**config.mk**
```make
export PLATFORM = asap7
export DESIGN_NAME = pc_fetch_ctrl_flat
export DESIGN_NICKNAME = d
export VERILOG_FILES = /design/src/rtl/pc_ctrl_pkg.sv /design/src/rtl/pc_fetch_ctrl_if.sv /design/src/rtl/pc_redirect_arb.sv /design/src/rtl/pc_fetch_ctrl.sv /design/src/flat_wrapper.sv
export SDC_FILE = /design/constraint.sdc
export NUM_CORES = 1
export LEC_CHECK = 0
export BUFFER_PORTS_ARGS = -buffer_cell BUFx2_ASAP7_75t_R
export CORE_ASPECT_RATIO = 1.2
export CORE_UTILIZATION = 47
export CORNER = TC
export CTS_CLUSTER_SIZE = 20
export DETAILED_ROUTE_END_ITERATION = 16
export PLACE_DENSITY = 0.85
export SETUP_SLACK_MARGIN = 20.0
export SLEW_MARGIN = 0
export SYNTH_ARGS = -nofsm -noshare
export SYNTH_HDL_FRONTEND = slang
export SYNTH_HIERARCHICAL = 1
export SYNTH_MINIMUM_KEEP_SIZE = 0
export SYNTH_SLANG_ARGS = --single-unit
```
**constraint.sdc**
```tcl
# times in ps, capacitances in fF
create_clock -name clk -period 340 [get_ports clk]
set_input_delay 0 -clock clk [delete_from_list [all_inputs] [get_ports clk]]
set_output_delay 0 -clock clk [all_outputs]
set_load 1 [all_outputs]
```
**src/rtl/pc_ctrl_pkg.sv**
```systemverilog
// Shared types and constants for the fetch-stage PC controller.
package pc_ctrl_pkg;

    localparam int unsigned XLEN = 32;
    localparam logic [XLEN-1:0] NOP_INSTR = 32'h0000_0013;

    typedef enum logic [1:0] {
        FETCH = 2'd0,
        WAIT  = 2'd1,
        VALID = 2'd2,
        HALT  = 2'd3
    } fetch_state_t;

    typedef enum logic [1:0] {
        NONE   = 2'd0,
        TRAP   = 2'd1,
        MRET   = 2'd2,
        BRANCH = 2'd3
    } redirect_cause_t;

    typedef struct packed {
        redirect_cause_t cause;
        logic [XLEN-1:0] target;
        logic            misaligned;
    } redirect_t;

    function automatic logic is_misaligned(input logic [XLEN-1:0] addr);
        return addr[1:0] != 2'b00;
    endfunction

endpackage

```
**src/rtl/pc_fetch_ctrl_if.sv**
```systemverilog
// Instruction-memory request/response handshake between fetch controller and imem.
interface pc_fetch_ctrl_if;

    logic                         imem_req_o;
    logic [pc_ctrl_pkg::XLEN-1:0] imem_addr_o;
    logic                         imem_gnt_i;
    logic                         imem_rvalid_i;
    logic [pc_ctrl_pkg::XLEN-1:0] imem_rdata_i;

    modport master (
        output imem_req_o,
        output imem_addr_o,
        input  imem_gnt_i,
        input  imem_rvalid_i,
        input  imem_rdata_i
    );

    modport slave (
        input  imem_req_o,
        input  imem_addr_o,
        output imem_gnt_i,
        output imem_rvalid_i,
        output imem_rdata_i
    );

endinterface

```
**src/rtl/pc_redirect_arb.sv**
```systemverilog
// Priority select of the next-PC redirect source: trap > mret > branch.
module pc_redirect_arb
    import pc_ctrl_pkg::*;
(
    input  logic            trap_i,
    input  logic [XLEN-1:0] trap_vector_i,
    input  logic            mret_i,
    input  logic [XLEN-1:0] mepc_i,
    input  logic            br_taken_i,
    input  logic [XLEN-1:0] br_target_i,
    output redirect_t       redir_o
);

    // Highest-priority active source wins; alignment is checked on the chosen target.
    always_comb begin
        redir_o.cause      = NONE;
        redir_o.target     = '0;
        redir_o.misaligned = 1'b0;
        if (trap_i) begin
            redir_o.cause  = TRAP;
            redir_o.target = trap_vector_i;
        end else if (mret_i) begin
            redir_o.cause  = MRET;
            redir_o.target = mepc_i;
        end else if (br_taken_i) begin
            redir_o.cause  = BRANCH;
            redir_o.target = br_target_i;
        end
        if (redir_o.cause != NONE) begin
            redir_o.misaligned = is_misaligned(redir_o.target);
        end
    end

endmodule

```
**src/rtl/pc_fetch_ctrl.sv**
```systemverilog
// Fetch-stage controller: PC sequencing, imem handshake, stale-response drop, IF/ID outputs.
module pc_fetch_ctrl
    import pc_ctrl_pkg::*;
#(
    parameter logic [XLEN-1:0] RESET_VECTOR = 32'h0000_0000
) (
    input  logic                    clk,
    input  logic                    rst,
    input  logic                    stall_i,
    input  logic                    br_taken_i,
    input  logic [XLEN-1:0]         br_target_i,
    input  logic                    trap_i,
    input  logic [XLEN-1:0]         trap_vector_i,
    input  logic                    mret_i,
    input  logic [XLEN-1:0]         mepc_i,
    input  logic                    halt_i,
    pc_fetch_ctrl_if.master         imem,
    output logic [XLEN-1:0]         pc_o,
    output logic                    if_valid_o,
    output logic [XLEN-1:0]         if_pc_o,
    output logic [XLEN-1:0]         if_instr_o,
    output logic                    flush_o,
    output logic                    misalign_o,
    output logic                    halted_o
);

    fetch_state_t    r_state;
    logic [XLEN-1:0] r_pc;
    logic            r_drop;
    logic [XLEN-1:0] r_if_pc;
    logic [XLEN-1:0] r_if_instr;
    logic            r_misalign;
    logic            r_halt_pend;

    fetch_state_t    w_nxt_state;
    logic [XLEN-1:0] w_nxt_pc;
    logic            w_nxt_drop;
    logic [XLEN-1:0] w_nxt_if_pc;
    logic [XLEN-1:0] w_nxt_if_instr;
    logic            w_nxt_misalign;
    logic            w_nxt_halt_pend;

    redirect_t       w_redir;
    logic            w_redir_valid;
    logic [XLEN-1:0] w_redir_pc;

    pc_redirect_arb u_arb (
        .trap_i        (trap_i),
        .trap_vector_i (trap_vector_i),
        .mret_i        (mret_i),
        .mepc_i        (mepc_i),
        .br_taken_i    (br_taken_i),
        .br_target_i   (br_target_i),
        .redir_o       (w_redir)
    );

    // A redirect acts in every state but HALT; a misaligned target refetches the current PC.
    always_comb begin
        w_redir_valid = (w_redir.cause != NONE) && (r_state != HALT) && !rst;
        w_redir_pc    = w_redir.misaligned ? r_pc : w_redir.target;
    end

    // State, PC, drop flag and IF/ID capture registers.
    always_ff @(posedge clk) begin
        if (rst) begin
            r_state     <= FETCH;
            r_pc        <= RESET_VECTOR;
            r_drop      <= 1'b0;
            r_if_pc     <= '0;
            r_if_instr  <= NOP_INSTR;
            r_misalign  <= 1'b0;
            r_halt_pend <= 1'b0;
        end else begin
            r_state     <= w_nxt_state;
            r_pc        <= w_nxt_pc;
            r_drop      <= w_nxt_drop;
            r_if_pc     <= w_nxt_if_pc;
            r_if_instr  <= w_nxt_if_instr;
            r_misalign  <= w_nxt_misalign;
            r_halt_pend <= w_nxt_halt_pend;
        end
    end

    // Next-state logic: redirect beats stall and normal sequencing.
    always_comb begin
        w_nxt_state     = r_state;
        w_nxt_pc        = r_pc;
        w_nxt_drop      = r_drop;
        w_nxt_if_pc     = r_if_pc;
        w_nxt_if_instr  = r_if_instr;
        w_nxt_misalign  = w_redir_valid && w_redir.misaligned;
        w_nxt_halt_pend = r_halt_pend || halt_i;

        unique case (r_state)
            FETCH: begin
                if (w_redir_valid) begin
                    w_nxt_pc = w_redir_pc;
                    if (imem.imem_gnt_i) begin
                        // Request already accepted: its response must be discarded.
                        w_nxt_drop  = 1'b1;
                        w_nxt_state = WAIT;
                    end
                end else if (imem.imem_gnt_i) begin
                    w_nxt_state = WAIT;
                end
            end
            WAIT: begin
                if (w_redir_valid) begin
                    w_nxt_pc = w_redir_pc;
                    if (imem.imem_rvalid_i) begin
                        w_nxt_drop  = 1'b0;
                        w_nxt_state = FETCH;
                    end else begin
                        w_nxt_drop  = 1'b1;
                        w_nxt_state = WAIT;
                    end
                end else if (imem.imem_rvalid_i) begin
                    if (r_drop) begin
                        w_nxt_drop  = 1'b0;
                        w_nxt_state = FETCH;
                    end else begin
                        w_nxt_if_pc    = r_pc;
                        w_nxt_if_instr = imem.imem_rdata_i;
                        w_nxt_state    = VALID;
                    end
                end
            end
            VALID: begin
                if (w_redir_valid) begin
                    w_nxt_pc    = w_redir_pc;
                    w_nxt_state = FETCH;
                end else if (!stall_i) begin
                    w_nxt_pc    = r_pc + XLEN'(4);
                    w_nxt_state = w_nxt_halt_pend ? HALT : FETCH;
                end
            end
            HALT: begin
                w_nxt_state = HALT;
            end
            default: begin
                w_nxt_state = FETCH;
            end
        endcase
    end

    // Output mapping; flush is combinational with the redirect request.
    always_comb begin
        imem.imem_req_o  = (r_state == FETCH) && !rst;
        imem.imem_addr_o = r_pc;
        pc_o             = r_pc;
        if_valid_o       = (r_state == VALID);
        if_pc_o          = r_if_pc;
        if_instr_o       = (r_state == VALID) ? r_if_instr : NOP_INSTR;
        flush_o          = w_redir_valid;
        misalign_o       = r_misalign;
        halted_o         = (r_state == HALT);
    end

endmodule

```
**src/flat_wrapper.sv**
```systemverilog
// flat-port wrapper written by rule: the top's interface ports become plain ports
module pc_fetch_ctrl_flat import pc_ctrl_pkg::*;
#(
    parameter logic [XLEN-1:0] RESET_VECTOR = 32'h0000_0000
)
  (clk, rst, stall_i, br_taken_i, br_target_i, trap_i, trap_vector_i, mret_i, mepc_i, halt_i, pc_o, if_valid_o, if_pc_o, if_instr_o, flush_o, misalign_o, halted_o, imem_imem_req_o, imem_imem_addr_o, imem_imem_gnt_i, imem_imem_rvalid_i, imem_imem_rdata_i);
  pc_fetch_ctrl_if imem_i ();
  input  logic clk;
  input  logic rst;
  input  logic stall_i;
  input  logic br_taken_i;
  input  logic [XLEN-1:0] br_target_i;
  input  logic trap_i;
  input  logic [XLEN-1:0] trap_vector_i;
  input  logic mret_i;
  input  logic [XLEN-1:0] mepc_i;
  input  logic halt_i;
  output logic [XLEN-1:0] pc_o;
  output logic if_valid_o;
  output logic [XLEN-1:0] if_pc_o;
  output logic [XLEN-1:0] if_instr_o;
  output logic flush_o;
  output logic misalign_o;
  output logic halted_o;
  output wire logic [$bits(imem_i.imem_req_o)-1:0] imem_imem_req_o;
  output wire logic [$bits(imem_i.imem_addr_o)-1:0] imem_imem_addr_o;
  input wire logic [$bits(imem_i.imem_gnt_i)-1:0] imem_imem_gnt_i;
  input wire logic [$bits(imem_i.imem_rvalid_i)-1:0] imem_imem_rvalid_i;
  input wire logic [$bits(imem_i.imem_rdata_i)-1:0] imem_imem_rdata_i;
  assign imem_imem_req_o = imem_i.imem_req_o;
  assign imem_imem_addr_o = imem_i.imem_addr_o;
  assign imem_i.imem_gnt_i = imem_imem_gnt_i;
  assign imem_i.imem_rvalid_i = imem_imem_rvalid_i;
  assign imem_i.imem_rdata_i = imem_imem_rdata_i;
  pc_fetch_ctrl #(.RESET_VECTOR(RESET_VECTOR)) u_core (.clk(clk), .rst(rst), .stall_i(stall_i), .br_taken_i(br_taken_i), .br_target_i(br_target_i), .trap_i(trap_i), .trap_vector_i(trap_vector_i), .mret_i(mret_i), .mepc_i(mepc_i), .halt_i(halt_i), .imem(imem_i), .pc_o(pc_o), .if_valid_o(if_valid_o), .if_pc_o(if_pc_o), .if_instr_o(if_instr_o), .flush_o(flush_o), .misalign_o(misalign_o), .halted_o(halted_o));
endmodule
```
# Word level (Yosys, flattened, before mapping)
# Cells that the tools add are included.
[totals]
reg_bits = 101
input_bits = 137
word_cells = 60
[op_classes]
addsub = 1
eq_ne = 9
n_mux = 25
bitwise = 2
reduce_logical = 16
[op_table]
columns = ["cell", "count"]
rows = [
  ["$mux W32", 5],
  ["$mux W34", 3],
  ["$pmux W32 S2", 1],
  ["$add A32 B3 Y32 const B", 1],
  ["$mux W2", 7],
  ["$pmux W2 S4", 1],
  ["$reduce_and A4 Y1", 2],
  ["$reduce_bool A2 Y1", 4],
  ["$mux W1", 7],
  ["$ne A3 B2 Y1 const B", 2],
  ["$reduce_and A3 Y1", 2],
  ["$eq A2 B2 Y1 const B", 2],
  ["$logic_and A1 B1 Y1", 4],
  ["$ne A2 B1 Y1 const B", 2],
  ["$ne A2 B2 Y1 const B", 2],
  ["$eq A2 B1 Y1 const B", 1],
  ["$logic_not A2 Y1", 1],
  ["$not A1 Y1", 2],
  ["$pmux W1 S2", 1],
  ["$reduce_or A2 Y1", 1],
  ["$logic_not A1 Y1", 1],
  ["$logic_or A1 B1 Y1", 1],
]

# Longest topological paths before layout
# Gate-level depths: netlist (run 1).
[logic_depth]
word_depth = 8
depth_mapped = 11
ltp_nobuf = 8

# Cells and area by module
# Netlist (run 1), hierarchy kept.
[modules_own_cells]
columns = ["module", "instances", "cells_per_inst", "area_per_inst_um2"]
rows = [
  ["pc_fetch_ctrl", 1, 638, 77.303],
  ["pc_redirect_arb", 1, 180, 15.571],
]

# Worst setup path before layout (run 1)
# OpenSTA, ideal clock, no wires.
[synth_path]
kind = "flip-flop to flip-flop"
startpoint = "register u_core.r_pc[5], in the netlist u_core/imem.imem_addr_o[5]"
endpoint = "register u_core.r_pc[21], in the netlist u_core/imem.imem_addr_o[21]"
arrival_time_ps = 317.2
required_time_ps = 319.9
setup_slack_ps = 2.6
stages_incl_launch_ff = 9
period_less_slack_ps = 337.4
cell_sequence = "DFFHQNx1 > OR5x1 > BUFx6f > OR4x1 > BUFx6f > OR5x1 > OAI21x1 > AO221x1 > OA211x2"
[synth_via]
elab_chain_cells = 4
[synth_lines]
columns = ["element", "line_no", "rtl"]
rows = [
  ["from (decl)", "pc_fetch_ctrl.sv:28", "logic [XLEN-1:0] r_pc;"],
  ["from (signal assigned)", "pc_fetch_ctrl.sv:75", "r_pc <= w_nxt_pc;"],
  ["$add A32 B3 Y32", "pc_fetch_ctrl.sv:133", "w_nxt_pc = r_pc + XLEN'(4);"],
  ["$mux W32", "pc_fetch_ctrl.sv:132", "end else if (!stall_i) begin"],
  ["$mux W32", "pc_fetch_ctrl.sv:129", "if (w_redir_valid) begin"],
  ["$pmux W32 S2", "pc_fetch_ctrl.sv:94", "unique case (r_state)"],
]
# Every way passes these cells. The select of a mux whose other input is x is not followed.
# A chain may end at the register's enable or synchronous reset.

# Worst setup path after layout (run 1)
[layout_path]
startpoint = "register u_core.r_pc[5], in the netlist u_core/imem.imem_addr_o[5]"
endpoint = "register u_core.r_pc[24], in the netlist u_core/imem.imem_addr_o[24]"
# Same word-level chain as after synthesis.

==> results.sh, run 1 <==
export IMPL_status="complete, no violations"
export IMPL_ys_types=30
export IMPL_vias=8503
export IMPL_final_cells=1273
export IMPL_ys_async_sr_fraction=0
export IMPL_ys_flop_type="DFFHQNx1"
export IMPL_power_density_nw_per_um2=7910
export IMPL_die_area_sq_um=258
export IMPL_clk_latency_ps=67
export IMPL_htree_levels=3
export IMPL_clock_path_buffers=2
export IMPL_die_x_um=14.8
export IMPL_synth_area_sq_um=92.9
export IMPL_wl_um=2510
export IMPL_swShare=0.311
export IMPL_worstPathMaxFanout=7
export IMPL_ant_nets=0
export IMPL_fmax_mhz=3110
export IMPL_final_cell_mix="BUFx2, AND2x2, AO21x1, DFFHQNx1, NAND2x1"
export IMPL_row_count=56
export IMPL_skew_ps=5.48
export IMPL_area_growth_pct=32.1
export IMPL_slew_limit_headroom=0.570
export IMPL_seqPwrFrac=0.435
export IMPL_criticalPathCategory="flop to flop"
export IMPL_diodes=0
export IMPL_die_h_um=17.4
export IMPL_ys_seq_area_frac=0.317
export IMPL_arrival_ps=384
export IMPL_placedInstanceArea_sq_um=113
export IMPL_syn_nets=955
export IMPL_power_total_mw=0.970
export IMPL_min_period_ps=321
export IMPL_cts_buffers=9
export IMPL_clockPowerShare=0.217
export IMPL_setup_tns_ps=0
export IMPL_vias_per_cell=6.68
export IMPL_avgSynthCellArea_sq_um=0.114
export IMPL_wire_per_inst_um=1.97
export IMPL_gp_congestion=0.599
export IMPL_cts_sink_count=101
export IMPL_cts_tree="built"
export IMPL_dp_cells=1149
export IMPL_worstPathRequired_ps=403
export IMPL_hp_class="input port to flop"
export IMPL_cap_violations=0
export IMPL_leakage_nw=121
export IMPL_synth_area_leaders="DFFHQNx1, OA211x2, AND2x2"
export IMPL_ys_seq_elements=101
export IMPL_final_common_cell="BUFx2"
export IMPL_tightest_slew_ps=138
export IMPL_hpwl_um=1830
export IMPL_grt_overflow=0
export IMPL_drc=0
export IMPL_gr_usage_all_layers=0.116
export IMPL_ios=270
export IMPL_hold_viol_final=0
export IMPL_yosys_area_top_type="DFFHQNx1"
export IMPL_grt_pass1_wl_um=3970
export IMPL_p_int_mw=0.669
export IMPL_combPwrFrac=0.349
export IMPL_start_kind="flop"
export IMPL_endpoint_kind="flop"
export IMPL_yosys_area_top_type_share=0.317
export IMPL_fin_nets=1293
export IMPL_finalMaxSlewViolations=0
export IMPL_core_area_sq_um=194
export IMPL_yosys_warnings=34
export IMPL_power_switching_mw=0.301
export IMPL_cts_root_buf="BUFx4"
export IMPL_grt_pass1_vias=8140
export IMPL_initial_core_util=0.480
export IMPL_finalSetupViolCount=0
export IMPL_grt_max_degree=99
export IMPL_drt_pass1_iterations=4
export IMPL_synthCells=818
export IMPL_rsz0062_at_grt="yes"
export IMPL_fin_area_sq_um=123
export IMPL_final_layout_size_suffix_gt1_frac=0.575
export IMPL_port_buffers=269
export IMPL_drt_initial_drc_count=232
export IMPL_path_clk_slew_ps=31
export IMPL_fin_crit_sh=0.945
export IMPL_ir_worst_vdd_uv=2410
[state kept, by name, indices dropped and copies added, names as in the netlist]
name,count
u_core/imem.imem_addr_o,32
u_core/r_halt_pend,1
u_core/misalign_o,1
u_core/if_pc_o,32
u_core/r_drop,1
u_core/r_state,2
u_core/r_if_instr,32
[per-layer routing]
metal	routed length (um)	track usage
M2	929	0.262
M3	1200	0.233
M4	274	0.0395
M5	110	0.0331
M6	0	0
M7	0	0
[cell type report]
cell class,instances,area [sq um]
fill,986,70.8
multi-input combinational,543,52.8
timing repair buffer,423,31.9
sequential,101,29.5
inverter,78,3.46
tap,112,3.27
clock buffer,13,1.56
clock inverter,3,0.292
[worst paths after layout]
kind,startpoint,endpoint,slack (ps),cells past startpoint
setup / recovery,u_core/imem.imem_addr_o[5],u_core/imem.imem_addr_o[24],19,6
hold / removal,halt_i,u_core/r_halt_pend,4,6
setup reg to reg,u_core/imem.imem_addr_o[5],u_core/imem.imem_addr_o[24],19,6
hold reg to reg,u_core/r_halt_pend,u_core/r_halt_pend,66,2
[Yosys cell counts, types with 2 or more instances]
library cell,instances
NAND2x1,89
DFFHQNx1,101
NOR2x1,35
OA21x2,11
OR3x1,26
BUFx3,7
OR2x2,12
OA211x2,87
AND2x2,103
AO22x1,2
BUFx6f,2
OR4x1,12
INVx1,78
AO32x1,3
OA22x2,3
OR5x1,9
OR4x2,2
OAI21x1,9
BUFx2,87
AOI211x1,3
AO221x1,7
XNOR2x2,4
AND3x1,12
AO21x1,102
AND4x1,4
AOI21x1,4
[cells by family (layout without fill, tap and decap cells)]
family                 after synthesis  after routing  synth area share
AND/OR/NAND/NOR                    304            304             0.292
AO/OA/AOI/OAI                      234            234             0.267
buffers and inverters              174            517             0.115
flip-flops                         101            101             0.317
XOR/XNOR                             5              5           0.00879
[power by group through the flow]
stage | logic [mW] | registers (mW) | clock network (mW)
after global placement | 0.307 | 0.438 | 0
after CTS | 0.336 | 0.421 | 0.210
after global routing | 0.354 | 0.423 | 0.220
after floorplan | 0.225 | 0.437 | 0
after detailed placement | 0.310 | 0.438 | 0
final | 0.338 | 0.422 | 0.210
[repair_timing]
item / in CTS / in global routing
setup endpoints to repair: 36 / 7
setup buffers: 2 / 1
hold buffers: 105 / 0
gates resized for setup: 2 / 3
hold endpoints to repair: 44 / 0
pin swaps: 0 / 2
[worst max-delay path, stage by stage, from the launching register on]
cell and delay, ps:
DFFHQNx1 59, OR5x1 56, OR4x2 61, OR5x1 54, AND2x2 23, AO221x1 27, OA211x2 35
[stage by stage]
step / utilization / setup slack, ps / hold WS (ps)
final: 0.634 / 18.8 / 3.77
after global routing: 0.634 / 15.9 / 0.789
after CTS: 0.633 / 20.6 / 1.38
after detailed placement: 0.583 / 21.7 / 35.9
after global placement: 0.583 / 24.6 / 35.7
after floorplan: - / 8.40 / 19.4
Power figures use the tool's default switching activity.
==> run 2, diff against run 1 <==
RECOVER_POWER = 100   (was not set)
==> run 2 against run 1 <==
  * Critical path depth stayed put
  * Die area unchanged
  * Design area shrank 0.52%
  * Combinational power is 1% lower
  * Fmax down 0.84%
  * Register-to-register slack lost 3 ps
  * Power shrank 0.45%
  * Highest routed layer unchanged
  * Worst setup slack worse by 2.7 ps
  * Sequential cell count unchanged
  * Via count up 0.79%
  * Global-route usage unchanged
  * Worst hold slack got worse by 0.97 ps
  * Largest power group unchanged
  * Critical path type unchanged
==> results.sh, run 2 (synthesis results as in run 1) <==
export IMPL_whs_endpoint="u_core/r_halt_pend"
export IMPL_worstPathMaxFanout=7
export IMPL_start_kind="flop"
export IMPL_drc=0
export IMPL_cap_violations=0
export IMPL_grt_max_degree=99
export IMPL_m4_length_um=279
export IMPL_grt_pass1_wl_um=3970
export IMPL_endpoint_kind="flop"
export IMPL_finalSetupViolCount=0
export IMPL_cts_tree="built"
export IMPL_fmax_mhz=3090
export IMPL_port_buffers=269
export IMPL_row_count=56
export IMPL_setup_tns_ps=0
export IMPL_final_core_util=0.631
export IMPL_path_clk_slew_ps=31
export IMPL_ant_nets=0
export IMPL_arrival_ps=386
export IMPL_rsz0062_at_grt="yes"
export IMPL_initial_core_util=0.480
export IMPL_ios=270
export IMPL_die_h_um=17.4
export IMPL_drt_pass1_iterations=4
export IMPL_reg2reg_from="u_core/imem.imem_addr_o[5]"
export IMPL_hp_class="input port to flop"
export IMPL_hold_viol_final=0
export IMPL_criticalPathCategory="flop to flop"
export IMPL_wire_per_inst_um=1.98
export IMPL_power_density_nw_per_um2=7910
export IMPL_core_area_sq_um=194
export IMPL_finalMaxSlewViolations=0
export IMPL_diodes=0
export IMPL_clockPowerShare=0.218
export IMPL_min_from="halt_i"
export IMPL_fin_nets=1293
export IMPL_rrSetupSlack_ps=16
export IMPL_ir_worst_vdd_uv=2390
export IMPL_wl_um=2520
export IMPL_rr_worst_depth=6
export IMPL_vias=8570
export IMPL_drt_initial_drc_count=221
export IMPL_wl_m3_um=1200
export IMPL_die_area_sq_um=258
export IMPL_clock_path_buffers=2
export IMPL_final_cell_mix="BUFx2, AND2x2, AO21x1, DFFHQNx1, NAND2x1"
export IMPL_swShare=0.312
export IMPL_gr_usage_all_layers=0.116
export IMPL_final_layout_size_suffix_gt1_frac=0.572
export IMPL_leakage_nw=118
export IMPL_combPwrFrac=0.346
export IMPL_cts_buffers=9
export IMPL_final_common_cell="BUFx2"
export IMPL_grt_overflow=0
export IMPL_grt_pass1_vias=8140
export IMPL_slew_limit_headroom=0.109
export IMPL_drt_m2_wl_um=923
export IMPL_vias_per_cell=6.73
export IMPL_area_growth_pct=31.4
export IMPL_die_x_um=14.8
export IMPL_worstPathRequired_ps=402
export IMPL_r2r_end="u_core/imem.imem_addr_o[24]"
export IMPL_clk_latency_ps=66
export IMPL_skew_ps=4.61
export IMPL_holdPathStages=6
export IMPL_tightest_slew_ps=285
export IMPL_power_switching_mw=0.301
export IMPL_seqPwrFrac=0.436
export IMPL_p_int_mw=0.665
export IMPL_htree_levels=3
export IMPL_cts_sink_count=101
export IMPL_top_layer="M5"
export IMPL_gp_congestion=0.599
export IMPL_cts_root_buf="BUFx4"
export IMPL_min_period_ps=324
export IMPL_hpwl_um=1830
export IMPL_fin_crit_sh=0.953
export IMPL_status="complete, no violations"
-- run 2: power groups by stage --
stage / Clock [mW] / Combinational (mW) / Sequential (mW)
finish: 0.210 / 0.334 / 0.421
global placement: 0 / 0.307 / 0.438
global route: 0.220 / 0.349 / 0.423
floorplan: 0 / 0.225 / 0.437
CTS: 0.210 / 0.336 / 0.421
detailed placement: 0 / 0.310 / 0.438
-- run 2: timing repair --
item	4_1_cts	5_1_grt
setup endpoints to repair	36	7
hold endpoints to repair	44	0
gates resized for setup	2	3
hold buffers	105	0
setup buffers	2	1
pin swaps	0	2
-- run 2: worst max path at each step --
stage / start / endpoint / slack (ps) / cells after the start
after detailed placement: u_core/imem.imem_addr_o[11] / u_core/imem.imem_addr_o[24] / 22 / 6
after global placement: u_core/imem.imem_addr_o[11] / u_core/imem.imem_addr_o[24] / 25 / 6
final: u_core/imem.imem_addr_o[5] / u_core/imem.imem_addr_o[24] / 16 / 6
after CTS: u_core/imem.imem_addr_o[6] / u_core/imem.imem_addr_o[24] / 21 / 6
after global routing: u_core/imem.imem_addr_o[5] / u_core/imem.imem_addr_o[24] / 12 / 6
after floorplan: u_core/imem.imem_addr_o[5] / u_core/imem.imem_addr_o[28] / 8 / 7
-- run 2: critical path: stages, from the launching register on --
cell,delay (ps)
DFFHQNx1,58
OR5x1,55
OR4x1,62
OR5x1,56
AND2x2,23
AO221x1,27
OA211x2,35
-- run 2: metal layers --
metal,track usage,vias to the layer above
M7,0,-
M6,0,0
M5,0.0331,0
M4,0.0395,138
M3,0.233,672
M2,0.262,4348
M1,-,3412
-- run 2: layout make-up --
cell class / instances / area (sq um)
inverter: 78 / 3.43
sequential: 101 / 29.5
timing repair buffer: 423 / 31.3
clock buffer: 13 / 1.56
tap: 112 / 3.27
clock inverter: 3 / 0.292
fill: 1005 / 71.5
multi-input combinational: 543 / 52.8
-- run 2: metrics by stage --
step / power, mW / std cells / hold WS, ps / worst slack (ps) / area (sq um)
after floorplan: 0.663 / 818 / 19.4 / 8.40 / 92.9
after global placement: 0.745 / 1149 / 35.7 / 24.6 / 113
after detailed placement: 0.748 / 1149 / 35.9 / 21.7 / 113
after CTS: 0.967 / 1272 / 1.38 / 20.6 / 123
after global routing: 0.993 / 1273 / 0.789 / 12.2 / 122
final: 0.966 / 1273 / 2.81 / 16.0 / 122
==> run 3, diff against run 2 <==
CORE_UTILIZATION = 57   (was 47)
CTS_BUF_LIST = BUFx8_ASAP7_75t_R   (was not set)
HOLD_SLACK_MARGIN = 10.0   (was not set)
PLACE_DENSITY = 0.95   (was 0.85)
clock period = 400 ps   (was 340 ps; I/O delays follow)
==> run 3 against run 2 <==
  * Fmax shrank 13%
  * Utilization grew 12 points
  * Die area shrank 15%
  * Worst hold slack gained 8.6 ps
  * Sequential power shrank 13%
  * Clock skew shrank 0.18 ps
  * Sequential share of layout area grew 0.45 points
  * Sequential cell count is the same
  * Clock power shrank 3%
  * First-iteration DRC count grew 9.5%
==> results.sh, run 3 (synthesis results as in run 1) <==
export IMPL_vias_per_cell=6.95
export IMPL_die_area_sq_um=218
export IMPL_die_h_um=16.0
export IMPL_gp_congestion=0.592
export IMPL_drt_initial_drc_count=242
export IMPL_start_kind="flop"
export IMPL_crit_start="u_core/r_state[1]"
export IMPL_ctsHoldBuffers=102
export IMPL_drt_pass1_iterations=4
export IMPL_tightest_slew_ps=260
export IMPL_holdWs_ps=11.4
export IMPL_clock_path_buffers=2
export IMPL_cap_violations=0
export IMPL_worstPathRequired_ps=443
export IMPL_grt_overflow=0
export IMPL_ios=270
export IMPL_endpoint_kind="flop"
export IMPL_skew_ps=4.43
export IMPL_status="complete, no violations"
export IMPL_fin_nets=1258
export IMPL_finalSetupViolCount=0
export IMPL_final_cell_mix="BUFx2, AND2x2, AO21x1, DFFHQNx1, NAND2x1"
export IMPL_htree_levels=3
export IMPL_grt_pass1_vias=8082
export IMPL_placedInstanceArea_sq_um=110
export IMPL_ir_worst_vdd_uv=2490
export IMPL_criticalPathCategory="flop to flop"
export IMPL_final_layout_size_suffix_gt1_frac=0.556
export IMPL_hp_class="input port to flop"
export IMPL_drc=0
export IMPL_ctsResizeCount=0
export IMPL_cts_tree="built"
export IMPL_final_common_cell="BUFx2"
export IMPL_power_density_nw_per_um2=7000
export IMPL_fin_area_sq_um=120
export IMPL_postCtsSetupBuffers=0
export IMPL_vias=8530
export IMPL_rsz0062_at_grt="no"
export IMPL_die_x_um=13.7
export IMPL_setup_tns_ps=0
export IMPL_wire_per_inst_um=2.04
export IMPL_holdPathStages=5
export IMPL_ant_nets=0
export IMPL_r2r_end="u_core/imem.imem_addr_o[27]"
export IMPL_rr_worst_depth=6
export IMPL_min_from="stall_i"
export IMPL_port_buffers=269
export IMPL_row_count=51
export IMPL_reg2reg_from="u_core/r_state[1]"
export IMPL_fmax_mhz=2680
export IMPL_gr_usage_all_layers=0.136
export IMPL_wl_um=2500
export IMPL_whs_endpoint="u_core/r_state[0]"
export IMPL_cts_buffers=9
export IMPL_hpwl_um=1760
export IMPL_grt_max_degree=111
export IMPL_area_growth_pct=29.0
export IMPL_fin_crit_sh=0.933
export IMPL_initial_core_util=0.581
export IMPL_worstPathMaxFanout=15
export IMPL_diodes=0
export IMPL_path_clk_slew_ps=20
export IMPL_finalMaxSlewViolations=0
export IMPL_arrival_ps=416
export IMPL_min_period_ps=373
export IMPL_clk_latency_ps=57
export IMPL_rrSetupSlack_ps=27
export IMPL_slew_limit_headroom=0.186
export IMPL_leakage_nw=115
export IMPL_grt_pass1_wl_um=3880
export IMPL_cts_sink_count=101
export IMPL_core_area_sq_um=160
export IMPL_hold_viol_final=0
export IMPL_cts_root_buf="BUFx8"
run 3: how the worst max path moves through the flow:
stage | end | slack, ps | cells past startpoint
finish | u_core/imem.imem_addr_o[27] | 27 | 6
global route | u_core/imem.imem_addr_o[27] | 17 | 6
CTS | u_core/r_if_instr[10] | 51 | 6
detailed placement | u_core/imem.imem_addr_o[4] | 46 | 9
global placement | u_core/imem.imem_addr_o[4] | 55 | 9
floorplan | u_core/imem.imem_addr_o[21] | 63 | 8
run 3: layer usage:
metal,GRT usage,routed length [um],part of all wire,up-vias
M6,0,0,0,0
M7,0,0,0,-
M1,-,-,-,3342
M5,0.0525,140,0.056,0
M4,0.0479,321,0.13,168
M2,0.282,822,0.33,4289
M3,0.282,1220,0.49,731
run 3: area by class of cell:
type                            instances  area [sq um]
Fill cell                             817          40.1
Clock inverter                          7         0.933
Inverter                               78          3.41
Multi-Input combinational cell        543          52.8
Sequential cell                       101          29.5
Clock buffer                            9          1.57
Tap cell                              102          2.97
Timing Repair Buffer                  388          28.7
run 3: where the power goes:
| group | switching [mW] | internal, mW | leakage [nW] |
|---|---|---|---|
| combinational | 0.125 | 0.144 | 89.7 |
| clock | 0.116 | 0.0880 | 3.04 |
| sequential | 0.0258 | 0.340 | 22.4 |
run 3: critical path, cell delays in order, from the launching register on:
cell and delay [ps]:
DFFHQNx1 85, INVx1 58, NAND2x1 74, BUFx2 58, AO22x1 35, AO21x1 19
AND3x1 25
run 3: metrics by stage:
| stage | cells | util | setup WS (ps) | power, mW |
|---|---|---|---|---|
| detailed placement | 1110 | 0.688 | 45.6 | 0.625 |
| CTS | 1228 | 0.750 | 51.4 | 0.836 |
| finish | 1228 | 0.749 | 26.7 | 0.839 |
| global placement | 1110 | 0.688 | 55.3 | 0.621 |
| global route | 1228 | 0.749 | 17.2 | 0.860 |
| floorplan | 818 | - | 62.6 | 0.563 |
